**config.mk**
```make
export PLATFORM = asap7
export DESIGN_NAME = instr_stream_encoder
export DESIGN_NICKNAME = d
export VERILOG_FILES = /design/src/rtl/instr_stream_encoder.sv
export SDC_FILE = /design/constraint.sdc
export NUM_CORES = 1
export LEC_CHECK = 0
export BUFFER_PORTS_ARGS = -buffer_cell BUFx2_ASAP7_75t_R
export CORE_ASPECT_RATIO = 0.8
export CORE_MARGIN = 0.5
export CORE_UTILIZATION = 52
export CORNER = BC
export CTS_CLUSTER_SIZE = 14
export DETAILED_ROUTE_END_ITERATION = 8
export HOLD_SLACK_MARGIN = 5.0
export MAX_ROUTING_LAYER = M5
export PLACE_DENSITY = 0.85
export SLEW_MARGIN = 20
export SYNTH_ARGS = -nofsm -noshare
export SYNTH_HDL_FRONTEND = slang
export SYNTH_SLANG_ARGS = --single-unit
```
**constraint.sdc**
```tcl
# times in ps, capacitances in fF
create_clock -name clk -period 300 [get_ports clk]
set_input_delay 15 -clock clk [delete_from_list [all_inputs] [get_ports clk]]
set_output_delay 15 -clock clk [all_outputs]
set_load 0.5 [all_outputs]
```
**src/rtl/instr_stream_encoder.sv**
```systemverilog
`default_nettype none
// ==== instr_stream_encoder: RV32I field-to-word encoder with flow control, fill counter, sticky error ====
// ==== Rev 1.0 -- optional immediate range checking via RVENC_IMM_CHECK_EN                              ====
module instr_stream_encoder #(
  parameter int DEPTH_LOG2 = 8
) (
  input  logic                  clk,
  input  logic                  rst,
  input  logic                  clr,
  input  logic                  in_valid,
  output logic                  in_ready,
  input  logic [3:0]            in_class,
  input  logic [2:0]            in_funct3,
  input  logic                  in_alt,
  input  logic [4:0]            in_rd,
  input  logic [4:0]            in_rs1,
  input  logic [4:0]            in_rs2,
  input  logic [31:0]           in_imm,
  output logic                  out_valid,
  input  logic                  out_ready,
  output logic [31:0]           out_instr,
  output logic [DEPTH_LOG2-1:0] out_addr,
  output logic [DEPTH_LOG2:0]   count,
  output logic                  full,
  output logic                  err,
  output logic                  err_pulse
);

  localparam logic [DEPTH_LOG2:0] C_DEPTH = {1'b1, {DEPTH_LOG2{1'b0}}};

  localparam logic [3:0] C_CLS_R     = 4'd0;
  localparam logic [3:0] C_CLS_OPIMM = 4'd1;
  localparam logic [3:0] C_CLS_LOAD  = 4'd2;
  localparam logic [3:0] C_CLS_STORE = 4'd3;
  localparam logic [3:0] C_CLS_BR    = 4'd4;
  localparam logic [3:0] C_CLS_JALR  = 4'd5;
  localparam logic [3:0] C_CLS_LUI   = 4'd6;
  localparam logic [3:0] C_CLS_AUIPC = 4'd7;
  localparam logic [3:0] C_CLS_JAL   = 4'd8;

  localparam logic [6:0] C_OP_R     = 7'b0110011;
  localparam logic [6:0] C_OP_OPIMM = 7'b0010011;
  localparam logic [6:0] C_OP_LOAD  = 7'b0000011;
  localparam logic [6:0] C_OP_STORE = 7'b0100011;
  localparam logic [6:0] C_OP_BR    = 7'b1100011;
  localparam logic [6:0] C_OP_JALR  = 7'b1100111;
  localparam logic [6:0] C_OP_LUI   = 7'b0110111;
  localparam logic [6:0] C_OP_AUIPC = 7'b0010111;
  localparam logic [6:0] C_OP_JAL   = 7'b1101111;

  logic                r_out_valid;
  logic [31:0]         r_out_instr;
  logic [DEPTH_LOG2-1:0] r_out_addr;
  logic [DEPTH_LOG2:0] r_count;
  logic                r_err;
  logic                r_err_pulse;

  logic [31:0] w_word;
  logic        w_legal;
  logic        w_full;
  logic        w_accept;
  logic        w_shift;
  logic [6:0]  w_funct7;
  logic        w_fit_i, w_fit_b, w_fit_j, w_fit_sh, w_fit_u;

`ifdef RVENC_IMM_CHECK_EN
  // Range checks: upper bits must be a pure sign extension of the encodable field.
  assign w_fit_i  = (&in_imm[31:11]) | ~(|in_imm[31:11]);
  assign w_fit_b  = ((&in_imm[31:12]) | ~(|in_imm[31:12])) & ~in_imm[0];
  assign w_fit_j  = ((&in_imm[31:20]) | ~(|in_imm[31:20])) & ~in_imm[0];
  assign w_fit_sh = ~(|in_imm[31:5]);
  assign w_fit_u  = ~(|in_imm[11:0]);
`else
  assign w_fit_i  = 1'b1;
  assign w_fit_b  = 1'b1;
  assign w_fit_j  = 1'b1;
  assign w_fit_sh = 1'b1;
  assign w_fit_u  = 1'b1;
`endif

  assign w_shift  = (in_funct3 == 3'b001) || (in_funct3 == 3'b101);
  assign w_funct7 = in_alt ? 7'b0100000 : 7'b0000000;

  always_comb begin
    w_word  = 32'd0;
    w_legal = 1'b0;
    case (in_class)
      C_CLS_R: begin
        w_legal = !in_alt || (in_funct3 == 3'b000) || (in_funct3 == 3'b101);
        w_word  = {w_funct7, in_rs2, in_rs1, in_funct3, in_rd, C_OP_R};
      end
      C_CLS_OPIMM: begin
        if (w_shift) begin
          w_legal = (!in_alt || (in_funct3 == 3'b101)) && w_fit_sh;
          w_word  = {w_funct7, in_imm[4:0], in_rs1, in_funct3, in_rd, C_OP_OPIMM};
        end else begin
          w_legal = !in_alt && w_fit_i;
          w_word  = {in_imm[11:0], in_rs1, in_funct3, in_rd, C_OP_OPIMM};
        end
      end
      C_CLS_LOAD: begin
        w_legal = (in_funct3 != 3'd3) && (in_funct3 != 3'd6) && (in_funct3 != 3'd7) && w_fit_i;
        w_word  = {in_imm[11:0], in_rs1, in_funct3, in_rd, C_OP_LOAD};
      end
      C_CLS_STORE: begin
        w_legal = (in_funct3 <= 3'd2) && w_fit_i;
        w_word  = {in_imm[11:5], in_rs2, in_rs1, in_funct3, in_imm[4:0], C_OP_STORE};
      end
      C_CLS_BR: begin
        w_legal = (in_funct3 != 3'd2) && (in_funct3 != 3'd3) && w_fit_b;
        w_word  = {in_imm[12], in_imm[10:5], in_rs2, in_rs1, in_funct3,
                   in_imm[4:1], in_imm[11], C_OP_BR};
      end
      C_CLS_JALR: begin
        w_legal = w_fit_i;
        w_word  = {in_imm[11:0], in_rs1, 3'b000, in_rd, C_OP_JALR};
      end
      C_CLS_LUI: begin
        w_legal = w_fit_u;
        w_word  = {in_imm[31:12], in_rd, C_OP_LUI};
      end
      C_CLS_AUIPC: begin
        w_legal = w_fit_u;
        w_word  = {in_imm[31:12], in_rd, C_OP_AUIPC};
      end
      C_CLS_JAL: begin
        w_legal = w_fit_j;
        w_word  = {in_imm[20], in_imm[10:1], in_imm[11], in_imm[19:12], in_rd, C_OP_JAL};
      end
      default: begin
        w_word  = 32'd0;
        w_legal = 1'b0;
      end
    endcase
  end

  assign w_full   = (r_count == C_DEPTH);
  assign in_ready = !w_full && (!r_out_valid || out_ready);
  assign w_accept = in_valid && in_ready;

  // Count never exceeds the depth because in_ready drops at full.
  always_ff @(posedge clk) begin
    if (rst) begin
      r_out_valid <= 1'b0;
      r_out_instr <= 32'd0;
      r_out_addr  <= '0;
      r_count     <= '0;
      r_err       <= 1'b0;
      r_err_pulse <= 1'b0;
    end else if (clr) begin
      r_out_valid <= 1'b0;
      r_out_addr  <= '0;
      r_count     <= '0;
      r_err       <= 1'b0;
      r_err_pulse <= 1'b0;
    end else begin
      r_err_pulse <= w_accept && !w_legal;
      if (w_accept && !w_legal) begin
        r_err <= 1'b1;
      end
      if (w_accept && w_legal) begin
        r_out_instr <= w_word;
        r_out_addr  <= r_count[DEPTH_LOG2-1:0];
        r_out_valid <= 1'b1;
        r_count     <= r_count + 1'b1;
      end else if (out_ready) begin
        r_out_valid <= 1'b0;
      end
    end
  end

  assign out_valid = r_out_valid;
  assign out_instr = r_out_instr;
  assign out_addr  = r_out_addr;
  assign count     = r_count;
  assign full      = w_full;
  assign err       = r_err;
  assign err_pulse = r_err_pulse;

endmodule
`default_nettype wire

```
## Word level (Yosys, flattened, before mapping)

Index checks and enable logic that the tools add are counted.

| storage, ports and cells | value |
|---|---|
| bits of input ports | 60 |
| register bits after elaboration | 52 |
| logic and storage cells | 53 |
| bits in latches | 0 |
| ROM bits | 0 |
| memories kept | 0 |
| RAM bits | 0 |

| cells by class | value |
|---|---|
| $mul | 0 |
| reduce and logical (&&, ||, !) cells | 22 |
| multiplexer cells | 7 |
| add/sub/neg operators | 1 |
| eq/ne operators | 15 |
| divide/modulo/power cells | 0 |
| shifts and indexed selects | 0 |
| bitwise gates (word level) | 1 |
| magnitude comparators | 1 |

Operators with widths:

| cell | number |
|---|---|
| $pmux 32 s9 | 1 |
| $mux 32 | 1 |
| $eq 4x3->1 const B | 4 |
| $add 9x1->9 const B | 1 |
| $eq 9x9->1 const B | 1 |
| $eq 4x2->1 const B | 2 |
| $logic_and 1x1->1 | 7 |
| $mux 6 | 1 |
| $ne 3x2->1 const B | 2 |
| $ne 3x3->1 const B | 2 |
| $pmux 1 s6 | 1 |
| $logic_or 1x1->1 | 5 |
| $eq 4x1->1 const B | 1 |
| $eq 4x4->1 const B | 1 |
| $logic_not 1->1 | 4 |
| $logic_not 4->1 | 1 |
| $reduce_or 4->1 | 1 |
| $eq 3x1->1 const B | 1 |
| $eq 3x3->1 const B | 1 |
| $le 3x2->1 const B | 1 |
| $logic_not 3->1 | 1 |
| $mux 1 | 3 |
| $reduce_and 2->1 | 1 |
| $reduce_bool 2->1 | 1 |
| other kinds (2) | 2 |

## Logic depth before layout (Yosys ltp)

Gate-level depths: netlist (run 1).

| depth | value |
|---|---|
| word-level depth | 6 |
| depth in mapped cells | 10 |
| gate-level depth less buffers | 6 |

## Worst setup path after synthesis (run 1)

Ideal clock, no wire load.

| path | value |
|---|---|
| path type | flip-flop to flip-flop |
| from | register r_count[4] (netlist: count[4]) |
| to | register r_out_instr[25] (netlist: out_instr[25]) |
| clock period less this slack | 217.5 ps |
| path slack | 82.5 ps |
| arrival time | 202.3 ps |
| library setup time | 15.2 ps |
| stages on the path, launching flop included | 9 |
| path through | DFFHQNx1 AND4x1 AND4x1 BUFx6f OR3x1 AO31x2 BUFx6f AO221x1 AND3x2 |

| on the way | value |
|---|---|
| cells in the longest elaborated chain, start to end | 6 |

RTL lines:

| item | line | source |
|---|---|---|
| start: declaration | 54 | `logic [DEPTH_LOG2:0] r_count;` |
| start signal: assignment | 165 | `r_count <= r_count + 1'b1;` |
| $eq 9x9->1 | 137 | `assign w_full = (r_count == C_DEPTH);` |
| via full | 24 | `output logic full,` |
| $logic_not 1->1 | 138 | `assign in_ready = !w_full && (!r_out_valid \|\| out_ready);` |
| $logic_and 1x1->1 | 138 |  |
| $logic_and 1x1->1 | 139 | `assign w_accept = in_valid && in_ready;` |
| $logic_and 1x1->1 | 161 | `if (w_accept && w_legal) begin` |
| $reduce_and 2->1 (no source line) | -- |  |
| end signal: assignment | 162 | `r_out_instr <= w_word;` |
| end: declaration | 52 | `logic [31:0] r_out_instr;` |

The timed path passes the listed nets, and every way through them passes these cells.
A chain may end at the register's enable or synchronous reset.

## Final worst setup path (run 1)

| path | value |
|---|---|
| from | register r_count[0] (netlist: count[0]) |
| to | register r_out_instr[18] (netlist: out_instr[18]) |

| on the way | value |
|---|---|
| cells in the longest elaborated chain, start to end | 6 |

RTL lines:

| item | line |
|---|---|
| $eq 9x9->1 | 137 |
| $logic_not 1->1 | 138 |
| $logic_and 1x1->1 | 138 |
| $logic_and 1x1->1 | 139 |
| $logic_and 1x1->1 | 161 |
| $reduce_and 2->1 (no source line) | -- |

No other way between the ends.

==> flow_metrics.py, run 1 <==
metrics = {
    "hold_path": {
        "hold_depth": 4,
        "hold_path_class": "input pin to flop",
    },
    "drt": {
        "routed_via_density": 7.06,
        "routed_wirelength_um": 947,
        "wire_per_inst_um": 1.72,
        "drc": 0,
        "vias": 3882,
        "drt-pass1-iter-count": 4,
        "drt-initial-drc-count": 134,
        "ant_nets": 0,
    },
    "yosys": {
        "synth_cells": 366,
        "ys_types": 30,
        "syn_avg_cell_area_um2": 0.122,
        "synth_comb_area_leader": "compound AO/OA/AOI/OAI gates",
        "ys_ff_latch": 51,
        "syn_area_um2": 44.6,
        "syn_nets": 426,
        "synth-compound-area-share": 0.300,
        "yosys.area_share.simple": 0.239,
        "yosys.area_share.xor_xnor": 0.00719,
        "synth_fa_ha_area_frac": 0,
        "yosys_warnings": 1,
        "yosysSeqAreaShare": 0.333,
    },
    "timing": {
        "post-route-min-period_ps": 294,
        "finalSetupViolations": 0,
        "skew_ps": 3.78,
        "tns_ps": 0,
        "slew_viol_final": 0,
        "period_share": 0.981,
        "max-slew-margin-rel": 0.551,
        "hold_viol_final": 0,
        "timing.fmax_ghz": 3.40,
        "grt_setup_unrepaired": "no",
        "worst_slack_ps": 5.57,
        "worstMarginPinSlew_ps": 144,
    },
    "floorplanning": {
        "start_util": 0.534,
        "die_h_um": 9.28,
        "core_area_um2": 83.5,
        "die_x_um": 11.4,
        "boundaryPins": 114,
        "rows": 30,
        "dieArea_um2": 105,
    },
    "setup_path": {
        "critPathKind": "flop to flop",
        "critical_path_required_ps": 333,
        "critical_path_arrival_ps": 328,
        "reg2regPathDepth": 8,
        "critPathCaptureType": "flop",
        "crit_fanout": 61,
        "start_kind": "flop",
        "path_cells": "AND3x1 > AND4x1 > OR3x1 > AO31x2 > BUFx6f > AO221x1 > BUFx2 > AND3x2",
        "crit_path_top_delay_cell": "DFFHQNx1",
        "max_stage_delay_ps": 63,
    },
    "global_routing": {
        "first_global_vias": 3572,
        "grt_pass1_wl_mm": 1.53,
        "grtUsageTotal": 0.144,
        "grt-ovfl-total": 0,
        "grt_max_degree": 62,
    },
    "place": {
        "port_buffers": 113,
        "place.detailed.hpwl_um": 701,
        "dp_slack_ps": 49.7,
        "place_congestion": 0.592,
    },
    "pwr": {
        "pwr_density_cell_nw_per_um2": 10300,
        "vdd.ir_drop.worst_uv": 4400,
        "p_leak_nw": 33.9,
    },
    "cts": {
        "cts_tree": "done",
        "clk_path_buf_depth": 2,
        "clk_pin_slew_ps": 35,
        "clk_latency_ps": 42,
        "cts_root_buf": "BUFx2",
        "cts.sinks": 51,
        "numCtsBuffers": 5,
        "ctsHtreeMaxLevel": 2,
        "post-cts-setup-buffers": 0,
    },
    "layout": {
        "drive_above_1_share": 0.451,
        "syn_to_final_growth_pct": 23.8,
        "nets": 550,
        "diodes": 0,
    },
    "status": {
        "status": "complete, no violations",
    },
    "run": {
        "cap_violations": 0,
    },
}
[logic make-up after synthesis]
| family | Yosys count |
|---|---|
| compound gates | 108 |
| xor+xnor | 2 |
| buf+inv | 89 |
| flops | 51 |
| simple gates | 116 |
[registers in the layout, indices dropped and copies added, names as in the netlist]
signal and flops:
out_instr 31, out_addr 8, err 1, out_valid 1, err_pulse 1, count 9
[critical path: cells and delay by family (launching register included)]
kind                   cells  cell delay [ps]
AOI/OAI and AO/OA          2               50
and+or+nand+nor            4               94
DFF                        1               63
buffers and inverters      2               35
[synthesized netlist by cell type]
master     n  area share
AOI21x1    6       0.016
AO22x1     7       0.021
AND3x1    14       0.027
OR5x1      1      0.0026
NOR3x1     1      0.0036
OAI21x1   13       0.034
BUFx3      5      0.0098
OR2x6      1      0.0039
OR3x1     13       0.025
AO222x2    5       0.020
INVx1     61       0.060
AO32x1    11       0.029
BUFx6f     8       0.026
NAND2x1   43       0.084
AO21x1    12       0.024
DFFHQNx1  51        0.33
AO31x2     2       0.010
XNOR2x2    2      0.0072
OA21x2    10       0.023
NOR2x1     7       0.014
AO221x1   18       0.059
BUFx2     15       0.025
OAI22x1    1      0.0033
OA211x2   21       0.055
AND3x2    13       0.030
AOI211x1   2      0.0078
AND2x2     7       0.014
OR4x1      4      0.0092
AND4x1     4      0.0092
OR2x2      8       0.016
[metal layers]
layer	GRT usage	wire length, um	vias to the layer above
M7	-	0	-
M6	-	0	0
M5	0.0583	73	0
M4	0.0283	105	93
M3	0.196	411	300
M2	0.269	357	1960
M1	-	-	1529
[cell type report]
cell class / instances / area (um^2)
fillers: 460 / 28.3
multi-input cells: 226 / 24.4
flip-flops and latches: 51 / 14.9
repair buffers: 145 / 10.7
inverters: 61 / 2.67
well taps: 60 / 1.75
clock buffers: 6 / 0.802
clock inverters: 1 / 0.0729
[where the power goes]
group | total (W) | switching [W] | internal, W
logic | 0.000137 | 0.0000645 | 0.0000722
clock network | 0.000153 | 0.0000836 | 0.0000693
registers | 0.000279 | 0.00000807 | 0.000271
total | 0.000569 | 0.000156 | 0.000413
[repair_timing]
action,4_1_cts,5_1_grt
hold buffers,27,2
resized for setup,0,0
hold endpoints to repair,16,2
[layout by cell type (no fill, tap or decap), drive strengths merged]
master	netlist	routed
OA21	10	10
OAI22	1	1
AND4	4	4
OR3	13	13
XNOR2	2	2
AO221	18	18
AOI211	2	2
OA211	21	21
OR2	9	9
BUF	28	151
AO31	2	2
OR5	1	1
AND3	27	27
AO22	7	7
NAND2	43	43
NOR3	1	1
AO32	11	11
DFFHQN	51	51
AO21	12	12
AND2	7	7
AO222	5	5
OAI21	13	13
INV	61	62
NOR2	7	7
OR4	4	4
AOI21	6	6
[stage by stage]
step | hold WS [ps] | instance area (um^2) | total power (W) | utilization | instances
final | 7.31 | 55.2 | 0.000569 | 0.661 | 550
after floorplan | 24.1 | 44.6 | 0.000384 | - | 366
after CTS | 5.47 | 55.1 | 0.000568 | 0.659 | 548
after global routing | 5.62 | 55.2 | 0.000582 | 0.661 | 550
after global placement | 30.4 | 52.2 | 0.000415 | 0.625 | 514
after detailed placement | 30.0 | 52.2 | 0.000416 | 0.625 | 514
[final timing paths]
path / startpoint / endpoint / slack, ps
worst max-delay path: count[0] / out_instr[18] / 6
worst min-delay path: rst / out_instr[2] / 7
worst max register to register: count[0] / out_instr[18] / 6
worst min register to register: err / err / 37
No activity file was read; power rests on OpenSTA's default activity.
==> inputs of run 2 (changes only) <==
--- a/config.mk
+++ b/config.mk
@@ -13,8 +13,8 @@
 export CTS_CLUSTER_SIZE = 14
 export DETAILED_ROUTE_END_ITERATION = 8
 export HOLD_SLACK_MARGIN = 5.0
-export MAX_ROUTING_LAYER = M5
 export PLACE_DENSITY = 0.85
+export RECOVER_POWER = 100
 export SLEW_MARGIN = 20
 export SYNTH_ARGS = -nofsm -noshare
 export SYNTH_HDL_FRONTEND = slang
==> run 2 against run 1 <==
Compared with the run above: combinational power barely moved; global-route usage fell by 3.1 points; non-clock buffer count did not move; largest power group unchanged; cell count rose by 0.18%; utilization fell by 0.33 points.
==> flow_metrics.py, run 2 (synthesis gave the netlist of run 1 again) <==
metrics = {
    "timing": {
        "grt_setup_unrepaired": "no",
        "worst_slack_ps": 18.9,
        "timing.fmax_ghz": 3.56,
        "worstMarginPinSlew_ps": 141,
        "tns_ps": 0,
        "post-route-min-period_ps": 281,
        "slew_viol_final": 0,
        "finalSetupViolations": 0,
        "period_share": 0.937,
        "hold_viol_final": 0,
        "whs_ps": 6.10,
        "skew_ps": 4.42,
        "max-slew-margin-rel": 0.560,
    },
    "floorplanning": {
        "die_h_um": 9.28,
        "boundaryPins": 114,
        "core_area_um2": 83.5,
        "die_x_um": 11.4,
        "rows": 30,
        "start_util": 0.534,
        "dieArea_um2": 105,
    },
    "drt": {
        "drt-initial-drc-count": 145,
        "wl_m4_um": 112,
        "drt-pass1-iter-count": 4,
        "ant_nets": 0,
        "wl_m3_um": 404,
        "vias": 3838,
        "routed_via_density": 6.97,
        "drc": 0,
        "routed_wirelength_um": 963,
        "wire_per_inst_um": 1.75,
        "wl_m2_um": 376,
    },
    "cts": {
        "cts_root_buf": "BUFx2",
        "cts_tree": "done",
        "cts.sinks": 51,
        "post-cts-setup-buffers": 0,
        "numCtsBuffers": 5,
        "ctsHtreeMaxLevel": 2,
        "clk_path_buf_depth": 2,
        "clk_latency_ps": 44,
        "clk_pin_slew_ps": 38,
    },
    "setup_path": {
        "rr_endpoint": "out_instr[18]",
        "critical_path_required_ps": 334,
        "max_stage_delay_ps": 64,
        "critPathKind": "flop to flop",
        "crit_family": "simple AND/OR/NAND/NOR gates",
        "crit_fanout": 61,
        "rrSetupSlack_ps": 19,
        "reg2regPathDepth": 8,
        "critical_path_arrival_ps": 315,
        "cp_num_buf_inv": 2,
        "start_kind": "flop",
        "critPathCaptureType": "flop",
        "path_cells": "AND3x1 > AND4x1 > OR3x1 > AO31x2 > BUFx6f > AO221x1 > BUFx2 > AND3x2",
        "crit_path_top_delay_cell": "DFFHQNx1",
        "r2r-start": "count[0]",
    },
    "place": {
        "place.detailed.hpwl_um": 696,
        "port_buffers": 113,
        "dp_slack_ps": 48.3,
        "place_congestion": 0.564,
    },
    "status": {
        "status": "complete, no violations",
    },
    "hold_path": {
        "min_from": "rst",
        "hold_depth": 4,
        "hold_path_class": "input pin to flop",
        "whs_endpoint": "out_instr[1]",
    },
    "global_routing": {
        "grt_busiest_layer": "M2",
        "grt-ovfl-total": 0,
        "first_global_vias": 3564,
        "grtUsageTotal": 0.113,
        "gr-usage-m3": 0.188,
        "grt_pass1_wl_mm": 1.55,
        "grt_max_degree": 62,
        "m4_usage": 0.0303,
        "grt_util_m2": 0.292,
    },
    "layout": {
        "final_cell_mix": "BUFx2, INVx1, DFFHQNx1, NAND2x1, OA211x2",
        "drive_above_1_share": 0.452,
        "fillers": 455,
        "largest_reg_flops": 31,
        "fin_util": 0.657,
        "syn_to_final_growth_pct": 23.1,
        "mostFrequentLayoutCell": "BUFx2",
        "nets": 550,
        "diodes": 0,
    },
    "pwr": {
        "p_leak_nw": 33.5,
        "pwr_density_cell_nw_per_um2": 9860,
        "power.total_w": 0.000542,
        "vdd.ir_drop.worst_uv": 3760,
    },
    "run": {
        "cap_violations": 0,
    },
}
[run 2: worst register-to-register path: stages, from the launching register on]
cell and delay [ps]:
DFFHQNx1 64, AND3x1 26, AND4x1 32, OR3x1 17, AO31x2 19, BUFx6f 27, AO221x1 55, BUFx2 14
AND3x2 20
[run 2: worst max-delay path by stage]
stage,startpoint,to,slack [ps],depth (start not counted)
2_1_floorplan,count[4],out_instr[25],83,8
3_3_place_gp,count[0],out_instr[27],51,7
3_5_place_dp,count[0],count[5],48,6
4_1_cts,count[0],out_instr[18],33,8
5_1_grt,count[0],out_instr[16],17,8
6_report,count[0],out_instr[18],19,8
[run 2: repair_timing]
action / 4_1_cts / 5_1_grt
hold buffers: 28 / 1
gates resized for setup: 0 / 0
endpoints found under the hold margin: 17 / 1
[run 2: metal layers]
metal / up-vias / part of all wire
M7: - / 0
M6: 0 / 0
M5: 0 / 0.073
M4: 82 / 0.12
M3: 298 / 0.42
M2: 1928 / 0.39
M1: 1530 / -
[run 2: area by class of cell]
class | count | area [um^2] | area share
clock buffers | 5 | 0.365 | 0.00664
clock inverters | 3 | 0.292 | 0.00531
inverters | 61 | 2.67 | 0.0486
multi-input cells | 226 | 24.3 | 0.443
flip-flops and latches | 51 | 14.9 | 0.271
well taps | 60 | 1.75 | 0.0319
repair buffers | 145 | 10.7 | 0.194
[run 2: metrics by stage]
step	instance area, um^2	instances
finish	54.9	551
floorplan	44.6	366
detailed placement	52.2	514
global placement	52.2	514
CTS	54.9	550
global route	54.9	551
[run 2: report_power, final]
group | total [W] | internal (W) | switching (W)
clock | 0.000126 | 0.0000321 | 0.0000943
sequential | 0.000279 | 0.000271 | 0.00000799
combinational | 0.000136 | 0.0000714 | 0.0000646
total | 0.000542 | 0.000375 | 0.000167
==> inputs of run 3 (changes only) <==
--- a/config.mk
+++ b/config.mk
@@ -13,7 +13,7 @@
 export CTS_CLUSTER_SIZE = 14
 export DETAILED_ROUTE_END_ITERATION = 8
 export HOLD_SLACK_MARGIN = 5.0
-export PLACE_DENSITY = 0.85
+export PLACE_DENSITY = 0.92
 export RECOVER_POWER = 100
 export SLEW_MARGIN = 20
 export SYNTH_ARGS = -nofsm -noshare
==> run 3 against run 2 <==
Compared with the run above: critical path depth is the same; largest cell class unchanged; highest routed layer unchanged; utilization rose by 0.14 points; global-route usage down 0.15 points; die area unchanged; via count grew 0.44%; clock power is 11% higher; register-to-register slack is essentially flat; critical path type unchanged.
==> flow_metrics.py, run 3 (synthesis gave the netlist of run 1 again) <==
metrics = {
    "status": {
        "status": "complete, no violations",
    },
    "run": {
        "cap_violations": 0,
    },
    "layout": {
        "final_cell_mix": "BUFx2, INVx1, DFFHQNx1, NAND2x1, OA211x2",
        "fillers": 428,
        "instances_no_fill": 551,
        "drive_above_1_share": 0.452,
        "syn_to_final_growth_pct": 23.4,
        "diodes": 0,
        "mostFrequentLayoutCell": "BUFx2",
        "multi_input_area_um2": 24.3,
        "nets": 550,
        "largest_reg_flops": 31,
        "regArea_um2": 14.9,
    },
    "drt": {
        "drt-pass1-iter-count": 4,
        "drc": 0,
        "wire_per_inst_um": 1.77,
        "routed_via_density": 7.00,
        "ant_nets": 0,
        "drt-initial-drc-count": 158,
        "vias": 3855,
        "routed_wirelength_um": 977,
    },
    "cts": {
        "cts_tree": "done",
        "numCtsBuffers": 5,
        "clk_path_buf_depth": 2,
        "ctsHtreeMaxLevel": 2,
        "clk_latency_ps": 43,
        "cts_root_buf": "BUFx2",
        "clk_pin_slew_ps": 36,
        "cts.sinks": 51,
    },
    "setup_path": {
        "start_kind": "flop",
        "crit_fanout": 60,
        "critPathCaptureType": "flop",
        "critical_path_arrival_ps": 316,
        "critical_path_required_ps": 334,
        "critPathKind": "flop to flop",
    },
    "floorplanning": {
        "die_h_um": 9.28,
        "dieArea_um2": 105,
        "start_util": 0.534,
        "die_x_um": 11.4,
        "core_area_um2": 83.5,
        "boundaryPins": 114,
        "rows": 30,
    },
    "pwr": {
        "p_leak_nw": 33.6,
        "power.total_w": 0.000555,
        "vdd.ir_drop.worst_uv": 3740,
        "pwr_density_cell_nw_per_um2": 10100,
    },
    "timing": {
        "finalSetupViolations": 0,
        "timing.fmax_ghz": 3.56,
        "skew_ps": 4.60,
        "grt_setup_unrepaired": "no",
        "tns_ps": 0,
        "worst_slack_ps": 18.9,
        "hold_viol_final": 0,
        "worstMarginPinSlew_ps": 136,
        "post-route-min-period_ps": 281,
        "max-slew-margin-rel": 0.574,
        "period_share": 0.937,
        "slew_viol_final": 0,
    },
    "place": {
        "place_congestion": 0.519,
        "place.detailed.hpwl_um": 707,
        "dp_cells": 514,
        "dp_slack_ps": 46.6,
        "port_buffers": 113,
    },
    "global_routing": {
        "grt-ovfl-total": 0,
        "grtUsageTotal": 0.112,
        "grt_max_degree": 61,
        "grt_pass1_wl_mm": 1.54,
        "first_global_vias": 3526,
    },
    "hold_path": {
        "hold_path_class": "input pin to flop",
    },
}
[run 3: cell count changes in the layout (fill, tap and decap cells not counted), sizes merged]
cell  before  now
BUF      150  151
INV       64   63
[run 3: timing repair]
action,4_1_cts,5_1_grt
resized for setup,0,0
hold buffers,27,2
setup buffers,0,0
endpoints found under the hold margin,16,2
[run 3: area by class of cell]
class,count,area share
flip-flops and latches,51,0.270
inverters,61,0.0485
clock inverters,2,0.00318
clock buffers,6,0.0109
well taps,60,0.0318
repair buffers,145,0.194
multi-input cells,226,0.442
[run 3: path summary, 6_finish.rpt]
path	startpoint	slack, ps	to	cells after the start
min	rst	7	out_instr[1]	4
min reg2reg	err	36	err	1
max reg2reg	count[0]	19	out_instr[27]	8
max	count[0]	19	out_instr[27]	8
[run 3: metal layers]
layer	wire, um	global-route usage	part of all wire	vias up
M2	353	0.275	0.36	1920
M1	-	-	-	1530
M3	432	0.200	0.44	316
M4	121	0.0267	0.12	89
M7	0	0	0	-
M5	70	0.0503	0.072	0
M6	0	0	0	0
[run 3: stage by stage]
stage	cell area, um^2	hold slack (ps)	utilization
2_1_floorplan	44.6	24.1	-
3_3_place_gp	52.2	30.4	0.625
3_5_place_dp	52.2	30.5	0.625
4_1_cts	55.0	5.75	0.658
5_1_grt	55.0	5.91	0.659
6_report	55.0	7.33	0.659
[run 3: power breakdown]
group          internal, W  leakage (nW)  switching (W)
Combinational    0.0000716          24.7      0.0000648
Sequential        0.000271          8.37     0.00000822
Clock            0.0000511         0.576      0.0000885
[run 3: critical path: stages, from the launching register on]
cell and delay [ps]:
DFFHQNx1 63, AND3x1 25, AND4x1 32, OR3x1 16, AO31x2 20, BUFx6f 24, AO221x1 29, BUFx2 14
AND3x2 20
